### src/rtl/mono_data_rx_core.sv
// MONOPIX readout front end: token sync, FREEZE/READ/CLK_OUT sequencing,
// serial hit capture and a show-ahead word FIFO for the arbiter FE slot.
module mono_data_rx_core #(
    parameter logic [3:0]  DATA_IDENTIFIER = 4'b0010,
    parameter int unsigned NBITS           = 26,
    parameter int unsigned FREEZE_DLY      = 4,
    parameter int unsigned READ_WIDTH      = 2,
    parameter int unsigned ABUSWIDTH       = 3
) (
    input  logic        CLK,
    input  logic        RST,
    input  logic        ENABLE,
    input  logic        TOKEN,
    input  logic        DATA,
    output logic        FREEZE,
    output logic        READ,
    output logic        CLK_OUT,
    output logic        BUSY,
    output logic [7:0]  LOST_CNT,
    input  logic        FIFO_READ,
    output logic        FIFO_EMPTY,
    output logic [31:0] FIFO_DATA
);
    localparam int unsigned Depth = 2 ** ABUSWIDTH;
    localparam int unsigned CntW  = 16;
    localparam logic [ABUSWIDTH:0] DepthCnt = (ABUSWIDTH + 1)'(Depth);
    localparam logic [27:0] HitMask = 28'((64'd1 << NBITS) - 64'd1);
    // Settling time after a word so the token drop of the last READ reaches tok_s.
    localparam logic [CntW-1:0] ChkWait = CntW'(3);

    typedef enum logic [2:0] {StIdle, StWfrz, StRd, StShift, StStore, StChk} state_e;

    state_e            state_q, state_d;
    logic              tok_meta_q, tok_s_q;
    logic [CntW-1:0]   cnt_q, cnt_d;
    logic [4:0]        bit_q, bit_d;
    logic              ph_q, ph_d;
    logic [27:0]       sr_q, sr_d;
    logic              freeze_q, freeze_d;
    logic              read_q, read_d;
    logic              clk_out_q, clk_out_d;
    logic              push_q, push_d;
    logic [31:0]       word_q, word_d;
    logic [7:0]        lost_q, lost_d;

    logic [31:0]          mem [Depth];
    logic [ABUSWIDTH-1:0] wr_ptr_q, wr_ptr_d, rd_ptr_q, rd_ptr_d;
    logic [ABUSWIDTH:0]   count_q, count_d;
    logic [31:0]          hold_q, hold_d;
    logic                 fifo_full, fifo_empty, do_pop, do_push;

    assign fifo_full  = (count_q == DepthCnt);
    assign fifo_empty = (count_q == '0);
    assign do_pop     = FIFO_READ && !fifo_empty;
    assign do_push    = push_q && (!fifo_full || do_pop);

    always_comb begin
        state_d   = state_q;
        cnt_d     = cnt_q;
        bit_d     = bit_q;
        ph_d      = ph_q;
        sr_d      = sr_q;
        freeze_d  = freeze_q;
        read_d    = read_q;
        clk_out_d = clk_out_q;
        push_d    = 1'b0;
        word_d    = word_q;
        lost_d    = lost_q;
        unique case (state_q)
            StIdle: begin
                if (ENABLE && tok_s_q) begin
                    freeze_d = 1'b1;
                    cnt_d    = CntW'(FREEZE_DLY - 1);
                    state_d  = StWfrz;
                end
            end
            StWfrz: begin
                if (cnt_q == '0) begin
                    read_d  = 1'b1;
                    cnt_d   = CntW'(READ_WIDTH - 1);
                    state_d = StRd;
                end else begin
                    cnt_d = cnt_q - CntW'(1);
                end
            end
            StRd: begin
                if (cnt_q == '0) begin
                    read_d  = 1'b0;
                    bit_d   = 5'(NBITS - 1);
                    ph_d    = 1'b0;
                    state_d = StShift;
                end else begin
                    cnt_d = cnt_q - CntW'(1);
                end
            end
            StShift: begin
                if (!ph_q) begin
                    clk_out_d = 1'b1;
                    ph_d      = 1'b1;
                end else begin
                    // Chip shifts on the CLK_OUT fall, so DATA is sampled just before it.
                    clk_out_d = 1'b0;
                    ph_d      = 1'b0;
                    sr_d      = {sr_q[26:0], DATA};
                    if (bit_q == '0) begin
                        state_d = StStore;
                    end else begin
                        bit_d = bit_q - 5'd1;
                    end
                end
            end
            StStore: begin
                if (fifo_full) begin
                    lost_d = (lost_q != 8'hFF) ? lost_q + 8'd1 : lost_q;
                end else begin
                    push_d = 1'b1;
                    word_d = {DATA_IDENTIFIER, sr_q & HitMask};
                end
                cnt_d   = ChkWait;
                state_d = StChk;
            end
            StChk: begin
                if (cnt_q != '0) begin
                    cnt_d = cnt_q - CntW'(1);
                end else if (ENABLE && tok_s_q) begin
                    read_d  = 1'b1;
                    cnt_d   = CntW'(READ_WIDTH - 1);
                    state_d = StRd;
                end else begin
                    freeze_d = 1'b0;
                    state_d  = StIdle;
                end
            end
            default: state_d = StIdle;
        endcase
    end

    always_comb begin
        wr_ptr_d = do_push ? wr_ptr_q + ABUSWIDTH'(1) : wr_ptr_q;
        rd_ptr_d = do_pop ? rd_ptr_q + ABUSWIDTH'(1) : rd_ptr_q;
        count_d  = count_q + (ABUSWIDTH + 1)'(do_push) - (ABUSWIDTH + 1)'(do_pop);
        hold_d   = do_pop ? mem[rd_ptr_q] : hold_q;
    end

    always_ff @(posedge CLK) begin
        if (RST) begin
            state_q    <= StIdle;
            tok_meta_q <= 1'b0;
            tok_s_q    <= 1'b0;
            cnt_q      <= '0;
            bit_q      <= '0;
            ph_q       <= 1'b0;
            sr_q       <= '0;
            freeze_q   <= 1'b0;
            read_q     <= 1'b0;
            clk_out_q  <= 1'b0;
            push_q     <= 1'b0;
            word_q     <= '0;
            lost_q     <= '0;
            wr_ptr_q   <= '0;
            rd_ptr_q   <= '0;
            count_q    <= '0;
            hold_q     <= '0;
        end else begin
            state_q    <= state_d;
            tok_meta_q <= TOKEN;
            tok_s_q    <= tok_meta_q;
            cnt_q      <= cnt_d;
            bit_q      <= bit_d;
            ph_q       <= ph_d;
            sr_q       <= sr_d;
            freeze_q   <= freeze_d;
            read_q     <= read_d;
            clk_out_q  <= clk_out_d;
            push_q     <= push_d;
            word_q     <= word_d;
            lost_q     <= lost_d;
            wr_ptr_q   <= wr_ptr_d;
            rd_ptr_q   <= rd_ptr_d;
            count_q    <= count_d;
            hold_q     <= hold_d;
        end
    end

    always_ff @(posedge CLK) begin
        if (do_push) begin
            mem[wr_ptr_q] <= word_q;
        end
    end

    assign FREEZE     = freeze_q;
    assign READ       = read_q;
    assign CLK_OUT    = clk_out_q;
    assign BUSY       = (state_q != StIdle);
    assign LOST_CNT   = lost_q;
    assign FIFO_EMPTY = fifo_empty;
    assign FIFO_DATA  = fifo_empty ? hold_q : mem[rd_ptr_q];

endmodule

### config.mk
export PLATFORM = asap7
export DESIGN_NAME = mono_data_rx_core
export DESIGN_NICKNAME = d
export VERILOG_FILES = /design/src/rtl/mono_data_rx_core.sv
export SDC_FILE = /design/constraint.sdc
export NUM_CORES = 1
export LEC_CHECK = 0
export BUFFER_PORTS_ARGS = -buffer_cell BUFx2_ASAP7_75t_R
export CORE_MARGIN = 1.2
export CORE_UTILIZATION = 62
export CORNER = BC
export CTS_CLUSTER_DIAMETER = 8
export DETAILED_ROUTE_END_ITERATION = 10
export PLACE_DENSITY = 0.81
export SETUP_SLACK_MARGIN = 10.0
export SLEW_MARGIN = 15
export SYNTH_ARGS = -nofsm -noshare
export SYNTH_HDL_FRONTEND = slang
export SYNTH_SLANG_ARGS = --single-unit
### constraint.sdc
# times in ps, capacitances in fF
create_clock -name CLK -period 277 [get_ports CLK]
set_input_delay 41.55 -clock CLK [delete_from_list [all_inputs] [get_ports CLK]]
set_output_delay 41.55 -clock CLK [all_outputs]
set_load 2 [all_outputs]
==> results.cfg, run 1 <==
[status]
outcome = finished with violations
violations = setup timing

[place]
dp_cells = 1933
place_hpwl_mm = 2.93
routabilityCongestion = 0.558
placed_cell_area_sq_um = 241
io_buffers = 45

[floorplanning]
chipHeight_um = 22.0
num_rows = 71
dieArea_sq_um = 484
coreArea_sq_um = 374
dieWidth_um = 22.0
floorplan.initialDensity_pct = 63.7
io_pins = 51

[global_route]
grt_pass1_vias = 13900
grt_usage_pct = 11.6
overflow = 0
grt_max_degree = 55
grt_pass1_wl_mm = 7.34

[clock_tree]
cts_root_buf = BUFx4
max-clock-path-buffers = 3
clock_sinks = 348
clk_pin_slew_ps = 13
clk_latency_ps = 74
htreeDepth = 2
cts_made_buffers = 41
cts_tree = built

[synth]
async_flop_share_pct = 0
syn_area_per_cell_sq_um = 0.130
ys_types = 47
synthTopCellsByCount = DFFHQNx1 (348), NAND2x1 (329), OA21x2 (195), OA211x2 (169), INVx1 (159)
ys_seq_elements = 348
yosys-top-cells-area = DFFHQNx1 (43%), NAND2x1 (12%), OA21x2 (8.4%), OA211x2 (8.3%), BUFx2 (4.0%)
yosys_most_used_dff = DFFHQNx1
synth_top_area_cell = DFFHQNx1
yosysMostFrequentCell = DFFHQNx1
yosys.area.top_type_share_pct = 42.7
synth_area_sq_um = 238
ys_seq_area_share_pct = 42.7
ys_warn_count = 1
netlist_instances = 1828

[critical_path]
crit_top_cell = BUFx12f
max_stage_delay_ps = 52
startpoint_type = flop
crit_fanout = 10
cp_slowest_cell = DFFHQNx3
crit_type = flop to output port
end_kind = output port
cp_cell_sequence = BUFx12f > BUFx12f > NAND2x2 > OA211x2 > OR3x1 > OA21x2 > AO21x1 > BUFx3
required_ps = 235
arrival_ps = 275

[routing]
dr.pass1.iters = 4
ant_nets = 0
routedWlPerCell_um = 2.36
drtIter0Drc = 418
drc = 0
vias = 16000
drt-total-wl_mm = 4.80
routed_via_density = 7.86

[final_layout]
regArea_sq_um = 102
fin_area_sq_um = 258
fin_util_pct = 69.0
fill_cells = 1841
finalNetCount = 1865
drive_above_1_share_pct = 38.6
area_delta_synth_final_pct = 8.37
n_antenna_cell = 0
fin_cells = 2030
multi_input_area_sq_um = 119

[timing]
max_clock_freq_ghz = 3.16
slew_viol_final = 0
min_period_over_period_pct = 114
clock_skew_ps = 5.88
setup_violations = 27
period_minus_slack_ps = 316
rsz0062_at_grt = yes
maxSlewHeadroom_pct = 67.5
hold_viol_final = 0
worst_pin_slew_ps = 104
fin_ws_ps = -39.4

[power_and_ir_drop]
p_leak_nw = 192
p_per_area_nw_per_um2 = 25900
totalPowerFinal_w = 0.00668
ir_drop_uv = 8680

[min_path]
hold_class = primary input to flop

[job]
cap_violations = 0
[logic make-up (layout without fill, tap and decap cells)]
group                    Yosys count  count (layout)  synth area share [%]
AND/OR/NAND/NOR                  598             598                  22.7
AO/OA/AOI/OAI                    567             567                  26.4
flip-flops                       348             348                  42.7
buffers and inverters            303             359                  7.51
XOR/XNOR                          10              10                 0.674
adder cells (fa/ha/maj)            1               1                0.0858
other                              1               5                0.0184
[state kept, by name, summed over array words and instances, names as in the netlist, 4 cells and up, named ones only]
name      count
LOST_CNT      8
bit_q         5
cnt_q        16
count_q       4
hold_q       27
mem         216
sr_q         26
word_q       27
[worst max-delay path: cells and delay by family (launching register included)]
kind	cells	cell delay [ps]
AO/OA/AOI/OAI	3	60
buffers and inverters	3	52
flip-flops	1	52
AND/OR/NAND/NOR	2	27
[area by class of cell]
| type | count | share of cell area [%] |
|---|---|---|
| Tap cell | 142 | 1.61 |
| Tie cell | 5 | 0.0848 |
| Clock inverter | 1 | 0.0283 |
| Sequential cell | 348 | 39.4 |
| Clock buffer | 72 | 4.07 |
| Multi-Input combinational cell | 1176 | 46.2 |
| Timing Repair Buffer | 126 | 5.89 |
| Inverter | 160 | 2.78 |
[stage by stage]
step / setup slack [ps] / TNS [ps] / hold slack [ps]
after global routing: -45.3 / -1145 / 1.79
after CTS: -35.4 / -889 / 4.32
after floorplan: 27.8 / 0 / 32.8
after detailed placement: 32.4 / 0 / 35.7
final: -39.4 / -927 / 5.20
after global placement: 36.8 / 0 / 35.1
[cell usage in the layout, fill, tap and decap left out, types with 33 or more instances in the layout]
master	n
OR2x2	35
OA21x2	195
AOI21x1	75
OA211x2	169
INVx1	156
BUFx2	36
OR3x1	41
DFFHQNx1	346
AND2x2	87
BUFx8	38
NOR2x1	44
AO21x1	70
NAND2x1	320
BUFx3	54
OAI21x1	33
[report_power, final]
group	internal [W]	switching, W
combinational	0.00140	0.00134
clock	0.000925	0.000682
sequential	0.00216	0.000162
total	0.00449	0.00218
[worst paths after layout]
| check | slack, ps | end | cells after the start | from |
|---|---|---|---|---|
| min | 5 | bit_q[2] | 3 | RST |
| max | -39 | FIFO_DATA[18] | 8 | flop |
| max reg2reg | 35 | mem[2][8] | 6 | count_q[3] |
| min reg2reg | 33 | tok_s_q | 1 | tok_meta_q |
[metal layers]
layer | global-route usage, % | routed length [um] | part of all wire [%] | vias up
M7 | 0 | 0 | 0 | -
M6 | 0 | 0 | 0 | 0
M5 | 1.75 | 81 | 1.7 | 0
M4 | 2.51 | 569 | 12 | 86
M3 | 23.9 | 2350 | 49 | 955
M2 | 28.3 | 1800 | 37 | 8737
M1 | - | - | - | 6174
[repair_timing]
action | 4_1_cts | 5_1_grt
setup buffers | 4 | 0
endpoints found under the setup margin | 27 | 27
gates cloned | 12 | 4
pin swaps | 5 | 17
hold buffers | 4 | 0
resized for setup | 81 | 26
hold endpoints to repair | 2 | 0
(Power assumes the default switching activity.)
==> run 2, diff against run 1 <==
--- a/config.mk
+++ b/config.mk
@@ -7,13 +7,14 @@
 export LEC_CHECK = 0
 export BUFFER_PORTS_ARGS = -buffer_cell BUFx2_ASAP7_75t_R
 export CORE_MARGIN = 1.2
-export CORE_UTILIZATION = 62
+export CORE_UTILIZATION = 56
 export CORNER = BC
 export CTS_CLUSTER_DIAMETER = 8
 export DETAILED_ROUTE_END_ITERATION = 10
-export PLACE_DENSITY = 0.81
+export PLACE_DENSITY = 0.77
 export SETUP_SLACK_MARGIN = 10.0
 export SLEW_MARGIN = 15
 export SYNTH_ARGS = -nofsm -noshare
 export SYNTH_HDL_FRONTEND = slang
 export SYNTH_SLANG_ARGS = --single-unit
+export TNS_END_PERCENT = 5
==> constraint.sdc (replaced) <==
# times in ps, capacitances in fF
create_clock -name CLK -period 290 [get_ports CLK]
set_input_delay 43.5 -clock CLK [delete_from_list [all_inputs] [get_ports CLK]]
set_output_delay 43.5 -clock CLK [all_outputs]
set_load 2 [all_outputs]
==> run 2 against run 1 <==
Net effect:
- the flow still finishes with violations (setup timing)
- worst setup slack improved by 8.4 ps
- count of clock-buffer cells in the layout decreased by 2
- critical path depth decreased by 3
- cell count decreased by 0.44%
- clock skew increased by 1.2 ps
- total power decreased by 5.3%
- wire length decreased by 3.7%
- critical endpoint is now FIFO_DATA[8]
- largest cell class unchanged
- highest routed layer is now M6
==> results.cfg, run 2 (synthesis gave the netlist of run 1 again) <==
[critical_path]
arrival_ps = 278
end_kind = output port
startpoint_type = flop
r2r_start = count_q[0]
crit_fanout = 37
r2r_slack_ps = 40
crit_type = flop to output port
reg2reg_depth = 10
required_ps = 247
regToRegEndpoint = count_q[2]

[routing]
route.m3.wl_mm = 2.25
vias = 15800
ant_nets = 0
drc = 0
drt-m2-wl_mm = 1.84
routedWlPerCell_um = 2.29
wl_m4_um = 441
drtIter0Drc = 377
drt-total-wl_mm = 4.62
dr.pass1.iters = 4
routed_via_density = 7.80

[power_and_ir_drop]
p_per_area_nw_per_um2 = 24800
ir_drop_uv = 11000
p_leak_nw = 185

[final_layout]
fin_area_sq_um = 255
area_delta_synth_final_pct = 7.03
n_antenna_cell = 0
largest_registers = mem: 216 flops, hold_q: 27 flops, word_q: 27 flops
layout_common_cells = DFFHQNx1 (345), NAND2x1 (329), OA21x2 (195), OA211x2 (169), INVx1 (156)
regArea_sq_um = 102
top_register = mem
drive_above_1_share_pct = 37.6
largest_reg_flops = 216
fill_cells = 2071
final_common_cell = DFFHQNx1
finalNetCount = 1846
multi_input_area_sq_um = 119

[floorplanning]
chipHeight_um = 23.0
coreArea_sq_um = 416
dieWidth_um = 23.0
dieArea_sq_um = 530
io_pins = 51
floorplan.initialDensity_pct = 57.3
num_rows = 75

[global_route]
grt_pass1_vias = 14000
grt_usage_pct = 10.4
grt_max_degree = 55
grt_pass1_wl_mm = 7.30
overflow = 0

[clock_tree]
htreeDepth = 2
max-clock-path-buffers = 3
cts_made_buffers = 42
cts_root_buf = BUFx4
clk_latency_ps = 77
clk_pin_slew_ps = 12
clock_sinks = 348
cts_tree = built

[timing]
hold_ws_ps = 12.9
slew_viol_final = 0
fin_ws_ps = -31.1
worst_pin_slew_ps = 115
max_clock_freq_ghz = 3.11
maxSlewHeadroom_pct = 64.1
period_minus_slack_ps = 321
setup_violations = 27
rsz0062_at_grt = yes
hold_viol_final = 0
min_period_over_period_pct = 111
clock_skew_ps = 7.08
fin_setup_tns_ps = -664

[status]
violations = setup timing
outcome = finished with violations

[place]
place_hpwl_mm = 2.83
routabilityCongestion = 0.544
io_buffers = 45
pre_cts_ws_ps = 31.6
placed_cell_area_sq_um = 240

[min_path]
hold_path_depth = 4
min-delay-start = FIFO_READ
hold_class = primary input to flop
min_to = count_q[3]

[job]
cap_violations = 0
[run 2: changes by cell type in the layout (fill, tap and decap cells not counted), sizes merged]
| cell | change |
|---|---|
| BUF | -22 |
| INV | +5 |
[run 2: worst max-delay path, stage by stage (launching register included)]
cell	delay [ps]
DFFHQNx2	49
AND3x2	31
NAND2x2	12
BUFx5	26
AO21x1	34
BUFx3	15
[run 2: timing repair]
action                     in CTS  in global routing
hold buffers                    2                  2
pin swaps                      15                 13
hold endpoints to repair        1                  2
setup endpoints to repair      27                 27
setup buffers                  10                  0
gates resized for setup        62                  7
cloned                          3                  1
[run 2: per-layer routing]
layer	vias up	track usage (%)	part of all wire [%]
M7	-	0	0
M6	0	0	0.022
M5	2	2.01	1.8
M4	96	1.85	9.5
M3	841	21.1	49
M2	8678	25.7	40
M1	6138	-	-
[run 2: power by group]
| group | leakage (nW) | switching [W] | internal, W |
|---|---|---|---|
| registers | 55.0 | 0.000160 | 0.00207 |
| logic | 121 | 0.00123 | 0.00127 |
| clock network | 9.33 | 0.000678 | 0.000920 |
[run 2: layout make-up]
class	count	share of cell area, %
clock buffer	70	4.16
clock inverter	6	0.200
inverter	160	2.81
multi-input combinational	1176	46.5
sequential	348	39.9
tap	150	1.72
tie	5	0.0859
timing repair buffer	106	4.61
[run 2: metrics by stage]
step / std cells / total power (W) / utilization, %
finish: 2021 / 0.00633 / 61.3
global route: 2021 / 0.00651 / 61.3
floorplan: 1832 / 0.00427 / -
detailed placement: 1927 / 0.00461 / 57.7
CTS: 2018 / 0.00632 / 61.2
global placement: 1927 / 0.00459 / 57.7
[run 2: worst max path at each step]
| stage | endpoint | start | slack [ps] |
|---|---|---|---|
| 2_1_floorplan | count_q[2] | count_q[0] | 41 |
| 6_report | FIFO_DATA[8] | count_q[0] | -31 |
| 4_1_cts | FIFO_DATA[21] | flop | -26 |
| 5_1_grt | FIFO_DATA[21] | flop | -37 |
| 3_5_place_dp | FIFO_DATA[23] | flop | 32 |
| 3_3_place_gp | FIFO_DATA[16] | flop | 35 |
==> run 3, diff against run 2 <==
==> constraint.sdc (replaced) <==
# times in ps, capacitances in fF
create_clock -name CLK -period 290 [get_ports CLK]
set_input_delay 58 -clock CLK [delete_from_list [all_inputs] [get_ports CLK]]
set_output_delay 58 -clock CLK [all_outputs]
set_load 2 [all_outputs]
==> run 3 against run 2 <==
Net effect:
- the flow still finishes with violations (setup timing)
- clock power shrank 13%
- clock skew shrank 1.4 ps
- hold slack lost 4.9 ps
- sequential power is essentially flat
- global-route usage shrank 0.14 points
- sequential cell count is the same
- register-to-register slack is essentially flat
- critical path depth grew 1
- critical path type unchanged
- largest cell class unchanged
- largest power group unchanged
==> results.cfg, run 3 (synthesis gave the netlist of run 1 again) <==
[power_and_ir_drop]
totalPowerFinal_w = 0.00619
p_sw_w = 0.00205
p_per_area_nw_per_um2 = 24500
p_leak_nw = 184
ir_drop_uv = 8650
comb_power_share_pct = 41.6
swShare_pct = 33.0
intPower_w = 0.00414
clock_power_share_pct = 22.4
pwr-share-seq_pct = 36.0

[critical_path]
r2r_slack_ps = 40
cp_top_family = compound AO/OA/AOI/OAI gates
cp_slowest_cell = OA211x2
end_kind = output port
regToRegEndpoint = word_q[12]
crit_fanout = 72
reg2reg_depth = 5
cp_cell_sequence = BUFx24 > OA211x2 > OR3x1 > OA21x2 > AO21x1 > BUFx3
required_ps = 232
startpoint_type = flop
r2r_start = state_q[1]
crit_type = flop to output port
critPathBufInv = 2
arrival_ps = 313
max_stage_delay_ps = 55

[global_route]
grt_pass1_vias = 14000
grt_pass1_wl_mm = 7.18
overflow = 0
grt_max_degree = 73
grt_usage_pct = 10.3

[final_layout]
top_register = mem
final_common_cell = DFFHQNx1
fin_util_pct = 60.8
largest_registers = mem: 216 flops, hold_q: 27 flops, word_q: 27 flops
largest_reg_flops = 216
layout_common_cells = DFFHQNx1 (346), NAND2x1 (329), OA21x2 (195), OA211x2 (169), INVx1 (156)
area_delta_synth_final_pct = 6.18
drive_above_1_share_pct = 36.9
finalNetCount = 1837
n_antenna_cell = 0

[status]
outcome = finished with violations
violations = setup timing

[clock_tree]
cts_made_buffers = 40
max-clock-path-buffers = 3
clock_sinks = 348
cts_root_buf = BUFx4
cts_tree = built
clk_pin_slew_ps = 13
htreeDepth = 2
clk_latency_ps = 75

[routing]
drt-total-wl_mm = 4.68
vias = 15700
drtIter0Drc = 321
routed_via_density = 7.85
ant_nets = 0
routedWlPerCell_um = 2.34
drc = 0
dr.pass1.iters = 4

[floorplanning]
floorplan.initialDensity_pct = 57.3
io_pins = 51
coreArea_sq_um = 416
dieArea_sq_um = 530
num_rows = 75
dieWidth_um = 23.0
chipHeight_um = 23.0

[min_path]
hold_class = primary input to flop
min_to = tok_meta_q
min-delay-start = TOKEN
hold_path_depth = 3

[place]
routabilityCongestion = 0.553
io_buffers = 45
place_hpwl_mm = 2.79

[timing]
maxSlewHeadroom_pct = 45.8
rsz0062_at_grt = yes
max_clock_freq_ghz = 2.69
worst_pin_slew_ps = 174
fin_ws_ps = -81.3
setup_violations = 27
hold_viol_final = 0
period_minus_slack_ps = 371
slew_viol_final = 0
min_period_over_period_pct = 128
clock_skew_ps = 5.67

[job]
cap_violations = 0
==> run 3: changes by cell type in the layout (fill, tap and decap cells not counted), sizes merged <==
| cell | previous run | this run |
|---|---|---|
| BUF | 176 | 161 |
| INV | 166 | 160 |
==> run 3: area by class of cell <==
type,instances,area [sq um]
fill,2043,163
multi-input combinational,1176,119
sequential,348,102
timing repair buffer,99,11.9
clock buffer,62,9.00
inverter,160,7.14
tap,150,4.37
tie,5,0.219
==> run 3: how the worst max path moves through the flow <==
stage	to	slack (ps)	cells past startpoint
final	FIFO_DATA[11]	-81	6
after global routing	FIFO_DATA[11]	-80	6
after CTS	FIFO_DATA[9]	-43	7
after detailed placement	FIFO_DATA[9]	11	6
after global placement	FIFO_DATA[11]	6	6
after floorplan	count_q[2]	41	10
==> run 3: layer usage <==
metal | GRT usage, % | routed length (um) | up-vias
M1 | - | - | 6108
M2 | 25.3 | 1860 | 8680
M3 | 20.9 | 2280 | 835
M4 | 2.42 | 468 | 73
M5 | 1.35 | 61 | 3
M6 | 0 | 0 | 2
M7 | 0 | 1 | -
==> run 3: power by group through the flow <==
stage	clock network [W]	registers [W]	logic, W
after floorplan	0	0.00223	0.00203
after global placement	0	0.00228	0.00233
after detailed placement	0	0.00229	0.00235
after CTS	0.00139	0.00223	0.00246
after global routing	0.00145	0.00224	0.00267
final	0.00139	0.00223	0.00257
==> run 3: worst reg2reg max path, delay by kind of cell (launching register included) <==
family | cells | stage delay [ps]
buffers and inverters | 1 | 20
AOI/OAI and AO/OA | 1 | 23
DFF | 1 | 63
and+or+nand+nor | 3 | 132
==> run 3: stage by stage <==
step / instances / instance area (sq um) / setup WS, ps / hold WS [ps] / TNS (ps)
final: 2000 / 253 / -81.3 / 7.98 / -1686
after global routing: 2000 / 253 / -80.3 / 1.68 / -1759
after CTS: 1992 / 251 / -42.8 / 4.69 / -1092
after detailed placement: 1921 / 240 / 11.2 / 34.1 / 0
after global placement: 1921 / 240 / 5.85 / 34.1 / 0
after floorplan: 1832 / 238 / 40.8 / 32.8 / 0
==> run 3: what timing repair did <==
action,in CTS,in global routing
hold endpoints to repair,1,0
endpoints found under the setup margin,27,27
pin swaps,9,22
resized for setup,32,23
hold buffers,1,0
gates cloned,6,5
setup buffers,2,3
